## src/rtl/wide_alu_seq.sv

```systemverilog
// -----------------------------------------------------------------------------
// wide_alu_seq
//
// Runs 8*NBYTES-bit ADD / AND / OR / XOR / SHL operations through an external
// 8-bit combinational ALU. One byte is processed per cycle, LSB byte first,
// and the ALU carry is chained from byte to byte. A start/busy/done handshake
// tells the caller when the wide result is ready.
//
// Parameters:
//   NBYTES   operand width in bytes (>= 2)
//   ALU_ADD  ALU opcode for add-with-carry (5'h07)
//   ALU_AND  ALU opcode for bitwise AND    (5'h04)
//   ALU_OR   ALU opcode for bitwise OR     (5'h03)
//   ALU_XOR  ALU opcode for bitwise XOR    (5'h02)
//
// Ports:
//   clk          in   rising-edge clock
//   rst          in   asynchronous active-high reset
//   start        in   operation request, sampled only while idle
//   op[2:0]      in   0=ADD 1=AND 2=OR 3=XOR 4=SHL, 5..7 are ignored
//   a_in, b_in   in   wide operands (b_in is not used by SHL)
//   cin          in   carry-in for ADD, shift-in bit for SHL
//   busy         out  an operation is in progress
//   done         out  one-cycle pulse; result/cout/zero are valid
//   result       out  wide result, held until the next accepted start
//   cout         out  final carry (ADD) or shifted-out bit (SHL), 0 for logic ops
//   zero         out  result == 0
//   alu_a/alu_b  out  byte operands to the ALU
//   alu_op       out  ALU opcode
//   alu_sc_in    out  carry into the ALU
//   alu_out      in   ALU byte result
//   alu_sc_out   in   ALU carry-out
//   alu_zero     in   ALU zero flag (not used here)
//
// Build option:
//   WIDE_ALU_SEQ_FAST_DONE_EN  removes the DONE state. done, cout and zero are
//   updated on the edge that writes the last byte, and the FSM goes straight
//   back to idle.
// -----------------------------------------------------------------------------
module wide_alu_seq #(
  parameter int         NBYTES  = 2,
  parameter logic [4:0] ALU_ADD = 5'h07,
  parameter logic [4:0] ALU_AND = 5'h04,
  parameter logic [4:0] ALU_OR  = 5'h03,
  parameter logic [4:0] ALU_XOR = 5'h02
) (
  input  logic                clk,
  input  logic                rst,
  input  logic                start,
  input  logic [2:0]          op,
  input  logic [8*NBYTES-1:0] a_in,
  input  logic [8*NBYTES-1:0] b_in,
  input  logic                cin,
  output logic                busy,
  output logic                done,
  output logic [8*NBYTES-1:0] result,
  output logic                cout,
  output logic                zero,
  output logic [7:0]          alu_a,
  output logic [7:0]          alu_b,
  output logic [4:0]          alu_op,
  output logic                alu_sc_in,
  input  logic [7:0]          alu_out,
  input  logic                alu_sc_out,
  input  logic                alu_zero
);

  localparam int W    = 8 * NBYTES;
  localparam int IDXW = (NBYTES > 1) ? $clog2(NBYTES) : 1;
  localparam logic [IDXW-1:0] LAST_IDX = IDXW'(NBYTES - 1);

  localparam logic [2:0] OP_ADD = 3'd0;
  localparam logic [2:0] OP_AND = 3'd1;
  localparam logic [2:0] OP_OR  = 3'd2;
  localparam logic [2:0] OP_XOR = 3'd3;
  localparam logic [2:0] OP_SHL = 3'd4;

  localparam logic [1:0] S_IDLE = 2'd0;
  localparam logic [1:0] S_RUN  = 2'd1;
`ifndef WIDE_ALU_SEQ_FAST_DONE_EN
  localparam logic [1:0] S_DONE = 2'd2;
`endif

  logic [1:0]      state_q,  state_d;
  logic [W-1:0]    a_q,      a_d;
  logic [W-1:0]    b_q,      b_d;
  logic [2:0]      op_q,     op_d;
  logic [IDXW-1:0] idx_q,    idx_d;
  logic            carry_q,  carry_d;
  logic [W-1:0]    result_q, result_d;
  logic            cout_q,   cout_d;
  logic            zero_q,   zero_d;
  logic            done_q,   done_d;

  logic [7:0] a_byte;
  logic [7:0] b_byte;
  logic       op_is_arith;

  // The ALU zero flag is not needed: zero is computed over the whole result.
  logic unused_alu_zero;
  assign unused_alu_zero = alu_zero;

  assign a_byte      = a_q[{idx_q, 3'b000} +: 8];
  assign b_byte      = b_q[{idx_q, 3'b000} +: 8];
  // Only ADD and SHL chain carry between bytes; logic ops always restart at 0.
  assign op_is_arith = (op_q == OP_ADD) || (op_q == OP_SHL);

  // ALU drive: active only while running, quiet (all zero) otherwise.
  always_comb begin
    alu_a     = 8'h00;
    alu_b     = 8'h00;
    alu_op    = 5'h00;
    alu_sc_in = 1'b0;
    if (state_q == S_RUN) begin
      alu_a     = a_byte;
      alu_sc_in = carry_q;
      case (op_q)
        OP_ADD: begin alu_b = b_byte; alu_op = ALU_ADD; end
        OP_AND: begin alu_b = b_byte; alu_op = ALU_AND; end
        OP_OR:  begin alu_b = b_byte; alu_op = ALU_OR;  end
        OP_XOR: begin alu_b = b_byte; alu_op = ALU_XOR; end
        // A + A + carry is a one-bit left shift with carry as the shift-in bit.
        OP_SHL: begin alu_b = a_byte; alu_op = ALU_ADD; end
        default: ;
      endcase
    end
  end

  // Next-state logic.
  always_comb begin
    // NOTE: every _d starts from its _q (done from 0) so no path leaves a
    // variable unassigned, which would otherwise infer a latch.
    state_d  = state_q;
    a_d      = a_q;
    b_d      = b_q;
    op_d     = op_q;
    idx_d    = idx_q;
    carry_d  = carry_q;
    result_d = result_q;
    cout_d   = cout_q;
    zero_d   = zero_q;
    done_d   = 1'b0;

    case (state_q)
      S_IDLE: begin
        if (start && (op <= OP_SHL)) begin
          a_d     = a_in;
          b_d     = b_in;
          op_d    = op;
          idx_d   = '0;
          carry_d = ((op == OP_ADD) || (op == OP_SHL)) ? cin : 1'b0;
          state_d = S_RUN;
        end
      end

      S_RUN: begin
        // NOTE: blocking assignments here let result_d and carry_d be reused
        // below in the same pass to build the final flags.
        result_d[{idx_q, 3'b000} +: 8] = alu_out;
        carry_d = op_is_arith ? alu_sc_out : 1'b0;
        if (idx_q == LAST_IDX) begin
          idx_d = '0;
`ifdef WIDE_ALU_SEQ_FAST_DONE_EN
          done_d  = 1'b1;
          cout_d  = carry_d;
          zero_d  = (result_d == '0);
          state_d = S_IDLE;
`else
          state_d = S_DONE;
`endif
        end else begin
          idx_d = idx_q + 1'b1;
        end
      end

`ifndef WIDE_ALU_SEQ_FAST_DONE_EN
      S_DONE: begin
        done_d  = 1'b1;
        cout_d  = carry_q;
        zero_d  = (result_q == '0);
        state_d = S_IDLE;
      end
`endif

      default: state_d = S_IDLE;
    endcase
  end

  // NOTE: every register, operands included, is cleared by the asynchronous
  // reset so a partial operation leaves nothing behind; state uses <= only.
  always_ff @(posedge clk or posedge rst) begin
    if (rst) begin
      state_q  <= S_IDLE;
      a_q      <= '0;
      b_q      <= '0;
      op_q     <= '0;
      idx_q    <= '0;
      carry_q  <= 1'b0;
      result_q <= '0;
      cout_q   <= 1'b0;
      zero_q   <= 1'b0;
      done_q   <= 1'b0;
    end else begin
      state_q  <= state_d;
      a_q      <= a_d;
      b_q      <= b_d;
      op_q     <= op_d;
      idx_q    <= idx_d;
      carry_q  <= carry_d;
      result_q <= result_d;
      cout_q   <= cout_d;
      zero_q   <= zero_d;
      done_q   <= done_d;
    end
  end

  assign busy   = (state_q != S_IDLE);
  assign done   = done_q;
  assign result = result_q;
  assign cout   = cout_q;
  assign zero   = zero_q;

endmodule
```

## config.mk

```make
export PLATFORM = ihp-sg13g2
export DESIGN_NAME = wide_alu_seq
export DESIGN_NICKNAME = d
export VERILOG_FILES = /design/src/rtl/wide_alu_seq.sv
export SDC_FILE = /design/constraint.sdc
export NUM_CORES = 1
export LEC_CHECK = 0
export BUFFER_PORTS_ARGS = -buffer_cell sg13g2_buf_2
export CAP_MARGIN = 0
export CORE_UTILIZATION = 41
export CTS_CLUSTER_DIAMETER = 30
export DETAILED_ROUTE_END_ITERATION = 8
export HOLD_SLACK_MARGIN = 0.08
export PLACE_DENSITY = 0.67
export SYNTH_ARGS = -nofsm -noshare
export SYNTH_HDL_FRONTEND = slang
export SYNTH_SLANG_ARGS = --single-unit
```

## constraint.sdc

```tcl
create_clock -name clk -period 2.1 [get_ports clk]
set_clock_uncertainty 0.15 [all_clocks]
set_input_delay 0.42 -clock clk [delete_from_list [all_inputs] [get_ports clk]]
set_output_delay 0.42 -clock clk [all_outputs]
set_load 0.005 [all_outputs]
```

* After elaboration in Yosys (flattened, before gate mapping)
Cells that the tools add are included.
** Cells by class
- Div/mod/pow operators :: 0
- $lt $le $gt $ge :: 1
- Shift operators :: 4
- Multiply operators :: 0
- Equal/unequal tests :: 9
- Add/sub/neg operators :: 2
- Reductions and logical operators :: 14
- Multiplexer cells :: 18
- Bitwise logic cells :: 0
** Operators by type and width (number)
- $shiftx A16 B5 Y8 :: 2
- $bwmux W16 :: 1
- $logic_not A16 Y1 :: 1
- $mux W8 :: 2
- $pmux W8 S2 :: 1
- $shift A8 B6 Y16 const A :: 1
- $shiftx A8 B6 Y16 :: 1
- $pmux W3 S4 :: 1
- $mux W1 :: 7
- $eq A3 B2 Y1 const B :: 2
- $eq A3 B3 Y1 const B :: 2
- $logic_not A3 Y1 :: 2
- $neg A4 Y6 :: 1
- $reduce_and A2 Y1 :: 3
- $mux W2 :: 2
- $ne A2 B2 Y1 const B :: 2
- $pmux W1 S2 :: 2
- $pmux W2 S2 :: 1
- $reduce_bool A2 Y1 :: 2
- $reduce_or A4 Y1 :: 1
- $eq A3 B1 Y1 const B :: 1
- $le A3 B3 Y1 const B :: 1
- $mux W3 :: 1
- $eq A2 B1 Y1 const B :: 1
- other kinds (6) :: 7
** Word-level totals
- Memory bits (read-only) :: 0
- Input port bits :: 49
- Memories :: 0
- Logic and storage cells :: 58
- RAM bits :: 0
- Output and inout bits :: 42
- Latch bits :: 0
- Bits in registers :: 58

* Longest topological paths before layout
Gate-level depths: netlist of run 1.
- Word-level depth :: 5
- Gate-level depth with buffers :: 6
- Depth with buffers taken out :: 4

* Worst setup path after synthesis of run 1
OpenSTA, ideal clock, no wires.
- Path kind :: input -> register
- From :: input op[0]
- To :: register op_q[2]
- Buffers on the path :: 2
- Stages on the path :: 6
- Data arrival time :: 1.057 ns
- Setup slack :: 0.775 ns
- Path through :: o21ai_1 nand3_1 or2_1 buf_8 buf_16 mux2_1
** On the way
- Longest elaborated chain between the ends :: 3
** RTL lines
- start: declaration :: RTL line 50 : input logic [2:0] op,
- $le A3 B3 Y1 :: RTL line 146 : if (start && (op <= OP_SHL)) begin
- $logic_and A1 B1 Y1 :: RTL line 146
- $reduce_and A2 Y1 (no line)
- end signal: assignment :: RTL line 207 : op_q <= op_d;
- end: declaration :: RTL line 87 : logic [2:0] op_q, op_d;
No other way between the ends.
A chain may end at the register's enable or synchronous reset.

* Worst setup path after layout of run 1
- From :: register state_q[0]
- To :: output alu_a[2]
** On the way
- Longest elaborated chain between the ends :: 2
** RTL lines
- start: declaration :: RTL line 84 : logic [1:0] state_q, state_d;
- start signal: assignment :: RTL line 204 : state_q <= state_d;
- $eq A2 B1 Y1 :: RTL line 114 : if (state_q == S_RUN) begin
- $mux W8 :: RTL line 114
- end: declaration :: RTL line 59 : output logic [7:0] alu_a,
No other way between the ends.

==> results of run 1 <==
[path summary, 6_finish.rpt]
path | start | end | slack, ps | cells past startpoint
max | state_q[0]$_DFFE_PP0P_ | alu_a[2] | 190 | 6
max reg2reg | state_q[0]$_DFFE_PP0P_ | result[0]$_DFFE_PP0P_ | 800 | 5
max in group asynchronous | rst | a_q[15]$_DFFE_PP0P_ | 1130 | 4
min | b_in[4] | b_q[4]$_DFFE_PP0P_ | 130 | 2
min in group asynchronous | rst | result[1]$_DFFE_PP0P_ | 200 | 2
min reg2reg | zero$_DFFE_PP0P_ | zero$_DFFE_PP0P_ | 140 | 2
[worst register-to-register path, delay by kind of cell (launching register included)]
family,cells,stage delay [ps]
flops,1,220
buf+inv,2,390
mux,1,220
simple gates,2,200
[stage by stage]
step / cell area, µm² / setup slack (ps) / total power [mW]
final: 6050 / 190 / 4.62
after global routing: 6050 / 48.1 / 4.89
after CTS: 6050 / 165 / 4.67
after detailed placement: 5630 / 469 / 3.76
after global placement: 5630 / 456 / 3.73
after floorplan: 4890 / 305 / 3.30
[sequential cells by signal, summed over array words and instances, names as in the netlist]
register / count
cout: 1
idx_q: 1
b_q: 16
done: 1
op_q: 3
carry_q: 1
a_q: 16
state_q: 2
result: 16
zero: 1
[cells in the mapped netlist]
cell type	number	area, µm²
nor4_1	4	43.5
buf_2	2	18.1
nor2_2	2	21.8
mux2_2	6	120
o21ai_1	4	36.3
a21oi_1	10	90.7
nand2b_1	2	18.1
inv_1	4	21.8
a21o_1	9	114
inv_2	1	7.26
nor2_1	10	72.6
and2_1	2	18.1
buf_8	1	23.6
nand4_1	1	10.9
nand3_1	2	18.1
tielo	1	7.26
nor3_1	9	81.6
or2_1	2	18.1
nor2b_1	9	81.6
nand2_1	7	50.8
dfrbpq_1	58	2840
buf_1	6	43.5
buf_16	3	136
a22oi_1	1	10.8
mux2_1	54	980
[layout make-up]
class                      instances  area [µm²]  share of cell area, %
sequential                        58        2840                   46.9
tie                                2        14.5                  0.240
inverter                           5        29.0                  0.479
multi-input combinational        134        1790                   29.5
clock inverter                     6        32.7                  0.539
timing repair buffer             110         958                   15.8
clock buffer                      17         392                   6.47
[logic make-up after synthesis]
group                  after synthesis  share of synthesized area, %
AOI/OAI and AO/OA                   24                          5.16
DFF                                 58                          58.2
buffers and inverters               17                          5.12
other                                1                         0.149
muxes                               60                          22.5
and+or+nand+nor                     50                          8.91
[power groups by stage]
stage	clock (mW)	combinational, mW	sequential, mW
after global placement	0	1.27	2.46
after floorplan	0	0.895	2.40
after detailed placement	0	1.28	2.48
after CTS	0.916	1.28	2.47
after global routing	0.978	1.39	2.51
final	0.898	1.26	2.46
[layer usage]
layer	part of all wire, %	vias up	track usage [%]
Metal4	1.2	0	0
Metal2	51	789	15.7
Metal3	48	17	10.7
Metal5	0	-	0
Metal1	-	1023	-
==> impl_metrics.json, run 1 <==
{
  "crit_type": "reg -> out",
  "ant_nets": 0,
  "design.core.area_mm2": 0.0115,
  "final_cell_mix": "88 x buf_2, 58 x dfrbpq_1, 54 x mux2_1",
  "cts_sinks": 58,
  "drc_errors": 0,
  "switching_share_pct": 22.5,
  "areaGrowthSynthToFinish_pct": 23.9,
  "power.clock.fraction_pct": 19.4,
  "cp_slowest_stage_delay_ps": 220,
  "violations": "max-fanout violations",
  "netlist_area_mm2": 0.00489,
  "grtUsageTotal_pct": 6.46,
  "grt_pass1_vias": 2140,
  "dpl.cell_count": 309,
  "fin_crit_sh_pct": 90.9,
  "hold_path_class": "in -> reg",
  "p_sw_mw": 1.04,
  "first_pass_iters": 4,
  "dpl.hpwl_um": 7430,
  "clk_pin_slew_ps": 30,
  "crit_path_frequent_cell": "buf_1",
  "die_x_um": 144,
  "drv_slew": 0,
  "setup_viol": 0,
  "die-area_mm2": 0.0208,
  "crit_arrival_ps": 1340,
  "critical_path_buf_inv_count": 4,
  "crit_family": "buffers and inverters",
  "wl_metal3_um": 4480,
  "cts-hold-fix-buffers": 0,
  "io_pins": 91,
  "cap_violations": 0,
  "vias_per_cell": 5.51,
  "htree_num_levels": 4,
  "tns_ps": 0,
  "cts_resized": 0,
  "final_common_cell": "buf_2",
  "wl_um": 9290,
  "grt_pass1_wl_um": 14400,
  "ys_warn_count": 1,
  "wl_metal2_um": 4700,
  "clockBufferDepth": 2,
  "numCtsBuffers": 17,
  "drtIter0Drc": 77,
  "p_int_mw": 3.58,
  "nFillCells": 639,
  "worst_pin_slew_ps": 239,
  "fin_crit_ps": 1910,
  "cpMaxStageDelayCell": "dfrbpq_1",
  "holdWs_ps": 127,
  "gp_congestion": 0.551,
  "sequentialPowerShare_pct": 53.2,
  "crit_path_end_kind": "output port",
  "drive_gt1_share_pct": 34.3,
  "wl_per_cell_um": 28.0,
  "hold_viol_final": 0,
  "rsz0062_at_grt": "false",
  "status": "finished with violations",
  "cts_setup_buffers": 0,
  "start_util_pct": 42.6,
  "antenna_found_initial": 0,
  "ys_seq_area_share_pct": 58.2,
  "crit_chain": "nand2_1 -> buf_1 -> buf_1 -> buf_1 -> nor2_1 -> buf_2",
  "synthCells": 210,
  "tap_cells": 0,
  "cts_root_buf": "buf_4",
  "crit_path_start_kind": "flip-flop",
  "final_nets": 377,
  "insertedDiodeCount": 0,
  "avgSynthCellArea_um2": 23.3,
  "final_cell_count_no_fill": 332,
  "p_leak_nw": 381,
  "overflow": 0,
  "crit_fanout": 8,
  "drv_fanout": 1,
  "routed-wl-metal4_um": 110,
  "die_y_um": 144,
  "cts_tree": "built",
  "vias": 1829,
  "slew_headroom_pct": 90.5,
  "grt_max_degree": 17,
  "synth.distinct_cells": 25,
  "cp.required_ps": 1530,
  "synth_seq_cells": 58,
  "portBuffers": 87,
  "power_frac_comb_pct": 27.4,
  "fmax_mhz": 524,
  "final_util_pct": 52.7,
  "p_per_area_mw_per_mm2": 763,
  "std_cell_rows": 28,
  "worstSkewPairLatency_ps": 330,
  "vdd_ir_drop_max_uv": 8650
}
(Power assumes the default switching activity.)
==> run 2: changes to the inputs <==
==> constraint.sdc (replaced) <==
create_clock -name clk -period 2.1 [get_ports clk]
set_clock_uncertainty 0.15 [all_clocks]
set_input_delay 0.42 -clock clk [delete_from_list [all_inputs] [get_ports clk]]
set_output_delay 0.42 -clock clk [all_outputs]
set_load 0.01 [all_outputs]
==> run 2 against run 1 <==
- worst hold slack gained 2.2 ps
- sequential share of layout area is the same
- critical path type unchanged
- routed wire length grew 0.27%
- critical path depth grew 1
- combinational power grew 6%
- core utilization is the same
- flip-flop and latch count is the same
- register-to-register slack gained 20 ps
- die area is the same
- via count grew 1.5%
- the flow still finishes with violations (max-fanout violations)
==> impl_metrics.json, run 2 (synthesis gave the netlist of run 1 again) <==
{
  "clk_pin_slew_ps": 30,
  "design.core.area_mm2": 0.0115,
  "die_y_um": 144,
  "status": "finished with violations",
  "final_common_cell": "buf_2",
  "wl_um": 9310,
  "drv_slew": 0,
  "metal3_usage_pct": 10.4,
  "p_per_area_mw_per_mm2": 774,
  "grtUsageTotal_pct": 6.30,
  "crit_fanout": 8,
  "use_metal2_pct": 15.4,
  "cts_setup_buffers": 0,
  "drc_errors": 0,
  "tns_ps": 0,
  "cap_violations": 0,
  "start_util_pct": 42.6,
  "register_area_mm2": 0.00284,
  "die_x_um": 144,
  "numCtsBuffers": 17,
  "portBuffers": 87,
  "cts_root_buf": "buf_4",
  "overflow": 0,
  "vias": 1856,
  "gr-max-usage-layer": "Metal2",
  "grt_pass1_vias": 2134,
  "antenna_found_initial": 0,
  "std_cell_rows": 28,
  "wl_per_cell_um": 28.1,
  "crit_path_end_kind": "output port",
  "vdd_ir_drop_max_uv": 8130,
  "insertedDiodeCount": 0,
  "fin_crit_sh_pct": 91.0,
  "fin_ws_ps": 189,
  "setup_viol": 0,
  "place_worst_setup_slack_ps": 455,
  "cp.required_ps": 1530,
  "vias_per_cell": 5.59,
  "nFillCells": 646,
  "final_cell_mix": "88 x buf_2, 58 x dfrbpq_1, 54 x mux2_1",
  "grt_max_degree": 17,
  "cts_resized": 0,
  "grt.metal4_usage_pct": 0,
  "die-area_mm2": 0.0208,
  "clockBufferDepth": 2,
  "final_cell_count_no_fill": 332,
  "worst_pin_slew_ps": 242,
  "hold_path_class": "in -> reg",
  "dpl.hpwl_um": 7400,
  "multi_input_area_mm2": 0.00179,
  "holdWs_ps": 129,
  "crit_path_start_kind": "flip-flop",
  "cts_sinks": 58,
  "ant_nets": 0,
  "first_pass_iters": 4,
  "htree_num_levels": 4,
  "cts_tree": "built",
  "fmax_mhz": 523,
  "hold_viol_final": 0,
  "tap_cells": 0,
  "fin_crit_ps": 1910,
  "io_pins": 91,
  "worstSkewPairLatency_ps": 330,
  "slew_headroom_pct": 90.4,
  "drtIter0Drc": 67,
  "cts-hold-fix-buffers": 0,
  "areaGrowthSynthToFinish_pct": 23.9,
  "drv_fanout": 1,
  "dpl.cell_count": 309,
  "rsz0062_at_grt": "false",
  "crit_arrival_ps": 1340,
  "final_nets": 377,
  "violations": "max-fanout violations",
  "crit_type": "reg -> out",
  "p_leak_nw": 377,
  "gp_congestion": 0.555,
  "grt_pass1_wl_um": 14200,
  "drive_gt1_share_pct": 34.3
}
==> run 2: final cells by class <==
type / count / area share [%]
sequential: 58 / 46.9
timing repair buffer: 110 / 15.8
clock inverter: 6 / 0.539
clock buffer: 17 / 6.47
tie: 2 / 0.240
inverter: 5 / 0.479
multi-input combinational: 134 / 29.5
==> run 2: worst paths after layout <==
kind	end	cells past startpoint	slack, ps	start
max in group asynchronous	a_q[9]$_DFFE_PP0P_	4	1130	rst
min in group asynchronous	result[1]$_DFFE_PP0P_	2	210	rst
worst max register to register	result[7]$_DFFE_PP0P_	6	820	state_q[1]$_DFFE_PP0P_
worst min-delay path	b_q[15]$_DFFE_PP0P_	2	130	b_in[15]
worst max-delay path	alu_b[0]	7	190	state_q[1]$_DFFE_PP0P_
worst min register to register	zero$_DFFE_PP0P_	2	140	zero$_DFFE_PP0P_
==> run 2: through the flow <==
step                instance area, µm²  util [%]  power, mW
floorplan                         4890         -       3.36
detailed placement                5630      49.0       3.82
global route                      6050      52.7       4.94
finish                            6050      52.7       4.68
CTS                               6050      52.7       4.73
global placement                  5630      49.0       3.79
==> run 2: per-layer routing <==
metal,share of wire [%],routed length (µm)
Metal5,0,0
Metal4,0.65,61
Metal3,47,4410
Metal2,52,4850
==> run 2: power breakdown <==
part	total (mW)	internal, mW	switching [mW]
registers	2.46	2.23	0.223
logic	1.33	0.762	0.564
clock network	0.900	0.581	0.318
total	4.68	3.58	1.11
==> run 2: critical path, cell delays in order (launching register included) <==
cell,delay [ps]
dfrbpq_1,200
inv_2,50
nand2_1,110
buf_1,160
buf_1,170
nor3_1,130
a21o_1,110
buf_2,90
==> run 3: changes to the inputs <==
--- a/config.mk
+++ b/config.mk
@@ -11,7 +11,7 @@
 export CTS_CLUSTER_DIAMETER = 30
 export DETAILED_ROUTE_END_ITERATION = 8
 export HOLD_SLACK_MARGIN = 0.08
-export PLACE_DENSITY = 0.67
+export PLACE_DENSITY = 0.69
 export SYNTH_ARGS = -nofsm -noshare
 export SYNTH_HDL_FRONTEND = slang
 export SYNTH_SLANG_ARGS = --single-unit
==> run 3 against run 2 <==
- the run still ends with max-fanout violations unresolved
- register-to-register slack worse by 50 ps
- sequential power hardly changed
- die area stayed put
- power is 0.47% higher
- worst setup slack worse by 10 ps
- final cell count is 0.30% higher
- worst hold slack hardly changed
- core utilization is 0.11 points higher
- clock power hardly changed
- non-clock buffer count is 1 higher
- critical path depth is 1 lower
- count of clock-buffer cells in the layout stayed put
- critical path type unchanged
- critical endpoint is now alu_b[4]
- highest routed layer unchanged
==> impl_metrics.json, run 3 (synthesis gave the netlist of run 1 again) <==
{
  "die_y_um": 144,
  "place_worst_setup_slack_ps": 410,
  "wl_metal3_um": 4570,
  "status": "finished with violations",
  "clockBufferDepth": 2,
  "violations": "max-fanout violations",
  "crit_chain": "nand2_1 -> buf_1 -> buf_1 -> nor3_1 -> a21o_1 -> buf_2",
  "cp_slowest_stage_delay_ps": 230,
  "final_common_cell": "buf_2",
  "final_util_pct": 52.8,
  "vias_per_cell": 5.54,
  "drive_gt1_share_pct": 35.1,
  "dpl.hpwl_um": 7520,
  "routed-wl-metal4_um": 24,
  "clk_pin_slew_ps": 30,
  "die-area_mm2": 0.0208,
  "p_leak_nw": 380,
  "drtIter0Drc": 91,
  "antenna_found_initial": 0,
  "grtUsageTotal_pct": 6.44,
  "crit_type": "reg -> out",
  "cts_root_buf": "buf_4",
  "crit_path_start_kind": "flip-flop",
  "hold_path_class": "in -> reg",
  "grt_pass1_vias": 2048,
  "cts-hold-fix-buffers": 0,
  "power_mw": 4.71,
  "cts_tree": "built",
  "cpMaxStageDelayCell": "dfrbpq_1",
  "grt_pass1_wl_um": 14400,
  "crit_arrival_ps": 1350,
  "setup_viol": 0,
  "cp.required_ps": 1530,
  "insertedDiodeCount": 0,
  "gp_congestion": 0.562,
  "wl_um": 9450,
  "cap_violations": 0,
  "std_cell_rows": 28,
  "tap_cells": 0,
  "fin_crit_sh_pct": 91.5,
  "nFillCells": 637,
  "drv_slew": 0,
  "first_pass_iters": 4,
  "hold_viol_final": 0,
  "crit_path_end_kind": "output port",
  "drc_errors": 0,
  "tns_ps": 0,
  "portBuffers": 87,
  "vias": 1846,
  "final_cell_mix": "91 x buf_2, 58 x dfrbpq_1, 54 x mux2_1",
  "crit_path_frequent_cell": "buf_1",
  "p_per_area_mw_per_mm2": 776,
  "ant_nets": 0,
  "numCtsBuffers": 17,
  "die_x_um": 144,
  "dpl.cell_count": 310,
  "drv_fanout": 1,
  "areaGrowthSynthToFinish_pct": 24.2,
  "worst_pin_slew_ps": 242,
  "vdd_ir_drop_max_uv": 7320,
  "slew_headroom_pct": 90.3,
  "cts_setup_buffers": 0,
  "wl_per_cell_um": 28.4,
  "start_util_pct": 42.6,
  "final_nets": 378,
  "register_area_mm2": 0.00284,
  "fin_ws_ps": 179,
  "design.core.area_mm2": 0.0115,
  "cts_sinks": 58,
  "wl_metal2_um": 4860,
  "fmax_mhz": 521,
  "overflow": 0,
  "htree_num_levels": 4,
  "crit_fanout": 8,
  "grt_max_degree": 17,
  "fin_crit_ps": 1920,
  "multi_input_area_mm2": 0.00179,
  "final_cell_count_no_fill": 333,
  "io_pins": 91,
  "cts_resized": 0,
  "worstSkewPairLatency_ps": 330,
  "rsz0062_at_grt": "false"
}
==> run 3: cell count changes in the layout (fill, tap and decap cells not counted) <==
| cell | before | now |
|---|---|---|
| buf_1 | 22 | 20 |
| buf_2 | 88 | 91 |
==> run 3: stage by stage <==
stage          cell area (µm²)  hold WS [ps]
2_1_floorplan             4890           125
3_3_place_gp              5640           122
3_5_place_dp              5640           147
4_1_cts                   6070           116
5_1_grt                   6070          96.8
6_report                  6070           129
==> run 3: final timing paths <==
kind / from / to / slack (ps) / depth (start not counted)
min: alu_sc_out / carry_q$_DFFE_PP0P_ / 130 / 3
max reg2reg: state_q[1]$_DFFE_PP0P_ / a_q[5]$_DFFE_PP0P_ / 770 / 6
min in group asynchronous: rst / b_q[15]$_DFFE_PP0P_ / 290 / 3
max: state_q[0]$_DFFE_PP0P_ / alu_b[4] / 180 / 6
min reg2reg: zero$_DFFE_PP0P_ / zero$_DFFE_PP0P_ / 150 / 2
max in group asynchronous: rst / a_q[0]$_DFFE_PP0P_ / 1150 / 4
==> run 3: layer usage <==
metal	part of all wire (%)	GRT usage, %	vias to the layer above
Metal3	48	10.9	11
Metal2	51	15.4	812
Metal4	0.25	0	0
Metal1	-	-	1023
Metal5	0	0	-
==> run 3: worst max-delay path: cells and delay by family, from the launching register on <==
kind                   cells  cell delay [ps]
buffers and inverters      3              430
AND/OR/NAND/NOR            2              270
flip-flops                 1              230
AO/OA/AOI/OAI              1              100
==> run 3: where the power goes <==
| part | internal [mW] | switching [mW] |
|---|---|---|
| combinational | 0.763 | 0.581 |
| clock | 0.581 | 0.318 |
| sequential | 2.23 | 0.228 |
==> run 3: area by class of cell <==
class                           instances  share of cell area, %
Clock inverter                          6                  0.538
Inverter                                5                  0.478
Sequential cell                        58                   46.8
Timing Repair Buffer                  111                   16.0
Multi-Input combinational cell        134                   29.5
Clock buffer                           17                   6.46
Tie cell                                2                  0.239
